`config.mk`:
```
export PLATFORM = ihp-sg13g2
export DESIGN_NAME = dcache_frame_reader
export DESIGN_NICKNAME = d
export VERILOG_FILES = /design/src/rtl/dcache_frame_reader.sv
export SDC_FILE = /design/constraint.sdc
export NUM_CORES = 1
export LEC_CHECK = 0
export BUFFER_PORTS_ARGS = -buffer_cell sg13g2_buf_2
export CAP_MARGIN = 20
export CORE_MARGIN = 20
export CORE_UTILIZATION = 55
export CTS_CLUSTER_SIZE = 5
export DETAILED_ROUTE_END_ITERATION = 7
export PLACE_DENSITY = 0.85
export RECOVER_POWER = 25
export SLEW_MARGIN = 10
export SYNTH_ARGS = -nofsm -noshare
export SYNTH_HDL_FRONTEND = slang
export SYNTH_SLANG_ARGS = --single-unit
```
`constraint.sdc`:
```
create_clock -name rd_clk -period 2.7 [get_ports rd_clk]
set_input_delay 0.54 -clock rd_clk [delete_from_list [all_inputs] [get_ports rd_clk]]
set_output_delay 0.54 -clock rd_clk [all_outputs]
set_load 0.02 [all_outputs]
```
`src/rtl/dcache_frame_reader.sv`:
```
// dcache_frame_reader: pops bytes from the audio dcache async FIFO read port and
// emits fixed-length frames (SYNC0, SYNC1, SEQ, payload, CKSUM) on a
// valid/ready byte stream. A FIFO that stays empty too long mid-payload
// causes the rest of the frame to be padded with zeros.
module dcache_frame_reader #(
  parameter int         PAYLOAD_LEN = 64,
  parameter logic [7:0] SYNC0       = 8'h55,
  parameter logic [7:0] SYNC1       = 8'hAA,
  parameter int         TIMEOUT_CYC = 1024
) (
  input  logic       rd_clk,
  input  logic       rd_rst_n,
  input  logic       frame_en,
  output logic       fifo_rd_en,
  input  logic [7:0] fifo_rd_data,
  input  logic       fifo_rd_empty,
  output logic       m_valid,
  input  logic       m_ready,
  output logic [7:0] m_data,
  output logic       m_sof,
  output logic       m_eof,
  output logic       busy,
  output logic [7:0] seq_num,
  output logic       underrun_err
);

  localparam int CW  = $clog2(PAYLOAD_LEN + 1);
  localparam int ECW = $clog2(TIMEOUT_CYC + 1);

  typedef enum logic [2:0] {
    IDLE,
    HDR0,
    HDR1,
    SEQ,
    PAYLOAD,
    CKSUM
  } state_t;

  state_t         state;
  state_t         state_nxt;
  logic           pend;
  logic           pad_mode;
  logic [CW-1:0]  byte_cnt;
  logic [ECW-1:0] empty_cnt;
  logic [7:0]     cksum;

  logic           loadable;
  logic           eof_done;
  logic           pay_load;
  logic           last_byte;
  logic           empty_tick;
  logic           timeout_hit;
  logic           load_en;
  logic [7:0]     load_data;
  logic           load_sof;
  logic           load_eof;

  // Shared handshake and payload qualifiers used by the FSM and datapath.
  always_comb begin
    loadable    = !m_valid || m_ready;
    eof_done    = m_valid && m_ready && m_eof;
    pay_load    = (state == PAYLOAD) && (pend || (pad_mode && loadable));
    last_byte   = (byte_cnt == CW'(PAYLOAD_LEN - 1));
    empty_tick  = (state == PAYLOAD) && fifo_rd_empty && !pend && !pad_mode;
    timeout_hit = empty_tick && (empty_cnt == ECW'(TIMEOUT_CYC - 1));
  end

  // State register.
  always_ff @(posedge rd_clk or negedge rd_rst_n) begin
    if (!rd_rst_n) state <= IDLE;
    else           state <= state_nxt;
  end

  // Next-state logic; a frame only starts from IDLE, so frame_en cannot truncate one.
  always_comb begin
    state_nxt = state;
    case (state)
      IDLE:    if (frame_en && !fifo_rd_empty) state_nxt = HDR0;
      HDR0:    if (loadable) state_nxt = HDR1;
      HDR1:    if (loadable) state_nxt = SEQ;
      SEQ:     if (loadable) state_nxt = PAYLOAD;
      PAYLOAD: if (pay_load && last_byte) state_nxt = CKSUM;
      CKSUM:   if (eof_done) state_nxt = IDLE;
      default: state_nxt = IDLE;
    endcase
  end

  // Output decode: what to load into the output register and when to pop the FIFO.
  always_comb begin
    fifo_rd_en = 1'b0;
    busy       = (state != IDLE);
    load_en    = 1'b0;
    load_data  = 8'h00;
    load_sof   = 1'b0;
    load_eof   = 1'b0;
    case (state)
      HDR0: begin
        load_en   = loadable;
        load_data = SYNC0;
        load_sof  = 1'b1;
      end
      HDR1: begin
        load_en   = loadable;
        load_data = SYNC1;
      end
      SEQ: begin
        load_en   = loadable;
        load_data = seq_num;
      end
      PAYLOAD: begin
        fifo_rd_en = !fifo_rd_empty && !pend && loadable && !pad_mode;
        load_en    = pay_load;
        load_data  = pend ? fifo_rd_data : 8'h00;
      end
      CKSUM: begin
        load_en   = loadable && !(m_valid && m_eof);
        load_data = cksum;
        load_eof  = 1'b1;
      end
      default: ;
    endcase
  end

  // One-entry output register: load when free or being drained, else hold.
  always_ff @(posedge rd_clk or negedge rd_rst_n) begin
    if (!rd_rst_n) begin
      m_valid <= 1'b0;
      m_data  <= 8'h00;
      m_sof   <= 1'b0;
      m_eof   <= 1'b0;
    end else if (load_en) begin
      m_valid <= 1'b1;
      m_data  <= load_data;
      m_sof   <= load_sof;
      m_eof   <= load_eof;
    end else if (m_valid && m_ready) begin
      m_valid <= 1'b0;
      m_sof   <= 1'b0;
      m_eof   <= 1'b0;
    end
  end

  // Read-pending flag: FIFO data arrives the cycle after the read strobe.
  always_ff @(posedge rd_clk or negedge rd_rst_n) begin
    if (!rd_rst_n) pend <= 1'b0;
    else           pend <= fifo_rd_en;
  end

  // Payload bookkeeping: byte count, checksum, empty-cycle timeout and padding.
  always_ff @(posedge rd_clk or negedge rd_rst_n) begin
    if (!rd_rst_n) begin
      byte_cnt     <= '0;
      empty_cnt    <= '0;
      cksum        <= 8'h00;
      pad_mode     <= 1'b0;
      underrun_err <= 1'b0;
    end else begin
      underrun_err <= timeout_hit;
      if (state == SEQ) begin
        byte_cnt  <= '0;
        empty_cnt <= '0;
        cksum     <= 8'h00;
        pad_mode  <= 1'b0;
      end else if (state == PAYLOAD) begin
        if (pay_load) byte_cnt <= byte_cnt + 1'b1;
        if (pend) cksum <= cksum + fifo_rd_data;
        if (fifo_rd_en)      empty_cnt <= '0;
        else if (empty_tick) empty_cnt <= empty_cnt + 1'b1;
        if (timeout_hit) pad_mode <= 1'b1;
      end else begin
        pad_mode <= 1'b0;
      end
    end
  end

  // Sequence number advances when the checksum byte is accepted.
  always_ff @(posedge rd_clk or negedge rd_rst_n) begin
    if (!rd_rst_n)                     seq_num <= 8'h00;
    else if (state == CKSUM && eof_done) seq_num <= seq_num + 8'd1;
  end

endmodule
```
==> results.sh <==
export IMPL_grt_antenna_before_repair=0
export IMPL_synth_largest_area_cell="dfrbpq_1"
export IMPL_use_metal2_pct=18.17
export IMPL_status="completed"
export IMPL_syn_area_um2=5002
export IMPL_postCtsSetupRepairBufs=0
export IMPL_clock_sinks=51
export IMPL_reg2reg_slack_ns=1.19
export IMPL_design_core_area_um2=8622
export IMPL_grt_total_usage_pct=6.828
export IMPL_tns_ns=0
export IMPL_hold_path_startpoint="m_data[4]"
export IMPL_routed_wl_um=8791
export IMPL_period_share_pct=64.07
export IMPL_cts_hold_fix_buffers=0
export IMPL_post_dp_hpwl_um=6976
export IMPL_cp_end_kind="output port"
export IMPL_drt_iter0_markers=143
export IMPL_yosys_warnings=1
export IMPL_rows=24
export IMPL_gp_congestion=0.4977
export IMPL_max_clock_path_buffers=2
export IMPL_finalSetupViolations=0
export IMPL_fmax_ghz=0.5781
export IMPL_synth_most_common_cell="dfrbpq_1"
export IMPL_grt_util_metal3_pct=10.15
export IMPL_cp_max_fo=6
export IMPL_ant_nets=0
export IMPL_drive_gt1_share_pct=12.26
export IMPL_path_clk_slew_ns=0.05
export IMPL_fp_dieW_um=135.4
export IMPL_final_min_clock_period_ns=1.730
export IMPL_worstHoldPathCells=2
export IMPL_drc=0
export IMPL_placedCellCount=353
export IMPL_min_path_type="reg -> reg"
export IMPL_drv_fanout=0
export IMPL_hold_viol=0
export IMPL_clk_latency_ns=0.23
export IMPL_synth_area_leaders="dfrbpq_1 (50%), nor2_1 (5.4%), o21ai_1 (5.3%)"
export IMPL_grt_pass1_vias=2307
export IMPL_wl_per_cell_um=23.95
export IMPL_reg2reg_to="empty_cnt[10]"
export IMPL_cp_data_required_time_ns=2.16
export IMPL_finalClockSkew_ns=0.004030
export IMPL_die_area_um2=18330
export IMPL_start_util_pct=58.02
export IMPL_yosys_top_cells_count="dfrbpq_1 (51), nor2_1 (37), nand2_1 (35)"
export IMPL_worst_slew_pin_slew_ns=0.4328
export IMPL_p_leak_nw=213.9
export IMPL_synth_nets=322
export IMPL_port_buffers=34
export IMPL_dr_pass1_iters=4
export IMPL_irDropWorstVdd_mv=3.323
export IMPL_slowest_stage="nand2b_1"
export IMPL_worstSetupPathType="in -> out"
export IMPL_yosysSeqAreaShare_pct=49.95
export IMPL_postSynthCellCount=309
export IMPL_slowest_delay_ns=0.16
export IMPL_synth_distinct_cells=30
export IMPL_crit_chain="buf_1, nand2b_1, nand2_1, nor3_1, buf_2"
export IMPL_synth_top_area_share_pct=49.95
export IMPL_taps=0
export IMPL_synthFlopType="dfrbpq_1"
export IMPL_num_vias=2327
export IMPL_layoutNonFillerInstCount=367
export IMPL_htreeDepth=3
export IMPL_syn2layout_area_growth_pct=10.34
export IMPL_cp_start_kind="input port"
export IMPL_cp_arrival_ns=1.19
export IMPL_grt_max_degree=9
export IMPL_fin_nets=377
export IMPL_io_pin_count=35
export IMPL_cap_violations=0
export IMPL_fin_area_um2=5519
export IMPL_cts_resized=0
export IMPL_ys_ff_latch=51
export IMPL_grt_overflow=0
export IMPL_reg2reg_depth=7
export IMPL_rsz0062_at_grt="no"
export IMPL_timing_rr_start="state[1]"
export IMPL_cts_tree="built"
export IMPL_slew_headroom_pct=82.74
export IMPL_p_per_area_nw_per_um2=389.5
export IMPL_numCtsBuffers=9
export IMPL_power_mw=2.150
export IMPL_die_h_um=135.4
export IMPL_top_usage_layer="Metal2"
export IMPL_synth_area_per_cell_um2=16.19
export IMPL_routed_via_density=6.341
export IMPL_antenna_cells=0
export IMPL_min_to="m_data[4]"
export IMPL_placed_area_um2=5365
export IMPL_grt_pass1_wl_um=13900
export IMPL_slew_violations=0
export IMPL_clockRootBuffer="buf_4"
export IMPL_use_metal4_pct=0
-- layout by cell type, fill, tap and decap left out --
cell | synthesis | layout
mux2_1 | 5 | 5
buf_2 | 1 | 32
nand2b_1 | 6 | 6
nor3_2 | 1 | 1
a22oi_1 | 6 | 6
or4_1 | 2 | 2
nor2_1 | 37 | 37
or3_1 | 1 | 1
nor3_1 | 4 | 4
xor2_1 | 14 | 14
or2_1 | 3 | 3
and4_1 | 3 | 3
nand3_1 | 20 | 20
nand4_1 | 7 | 7
nand2_1 | 35 | 35
nor2_2 | 2 | 2
xnor2_1 | 17 | 17
and4_2 | 1 | 1
nor4_1 | 4 | 4
a21oi_1 | 12 | 12
buf_1 | 10 | 24
nor2b_1 | 2 | 2
buf_4 | 0 | 9
a221oi_1 | 6 | 6
a21o_1 | 5 | 5
dfrbpq_1 | 51 | 51
inv_1 | 14 | 19
o21ai_1 | 29 | 29
and2_1 | 9 | 9
and3_1 | 1 | 1
-- routing by layer --
metal / routed length [um] / vias to the layer above / share of wire (%)
Metal3: 3837 / 62 / 44
Metal5: 0 / - / 0
Metal1: - / 1218 / -
Metal4: 393 / 0 / 4.5
Metal2: 4560 / 1047 / 52
-- flip-flops by register name, indices dropped and copies added (netlist names) --
name,cells
empty_cnt,11
cksum,8
m_data,8
seq_num,8
byte_cnt,7
state,3
m_eof,1
m_sof,1
m_valid,1
pad_mode,1
pend,1
underrun_err,1
-- metrics by stage --
step	util (%)	hold slack (ns)	worst slack, ns
final	64.02	0.2940	0.9702
after global routing	64.02	0.3148	0.8883
after CTS	64.06	0.2973	1.012
after detailed placement	62.23	0.2826	0.8995
after global placement	62.23	0.2834	0.9954
after floorplan	-	0.2700	1.136
-- how the worst max path moves through the flow --
stage,startpoint,end,slack [ns],cells past startpoint
6_report,m_ready,fifo_rd_en,0.97,5
2_1_floorplan,m_ready,m_data[1],1.14,6
3_5_place_dp,m_ready,state[0],0.90,8
3_3_place_gp,m_ready,m_eof,1.0,8
5_1_grt,m_ready,fifo_rd_en,0.89,5
4_1_cts,m_ready,fifo_rd_en,1.01,5
-- layout make-up --
type	count	area, um2
fillers	470	3103
inverters	14	76.20
clock inverters	5	27.22
clock buffers	9	130.6
repair buffers	56	464.5
flip-flops and latches	51	2498
multi-input cells	232	2322
-- power breakdown --
group	internal, mW	switching [mW]
Combinational	0.226	0.353
Sequential	1.21	0.0683
Clock	0.128	0.162
Total	1.57	0.583
-- kinds of logic (layout without fill, tap and decap cells) --
| logic type | after synthesis | count (layout) | synth area share, % |
|---|---|---|---|
| xor+xnor | 31 | 31 | 8.996 |
| buf+inv | 26 | 84 | 3.627 |
| simple gates | 138 | 138 | 23.87 |
| mux | 5 | 5 | 1.814 |
| flops | 51 | 51 | 49.95 |
| compound gates | 58 | 58 | 11.75 |
-- critical path: cells and delay by family --
kind          cells  cell delay (ns)
buf+inv           2             0.25
simple gates      3             0.39
(Power assumes the default switching activity.)
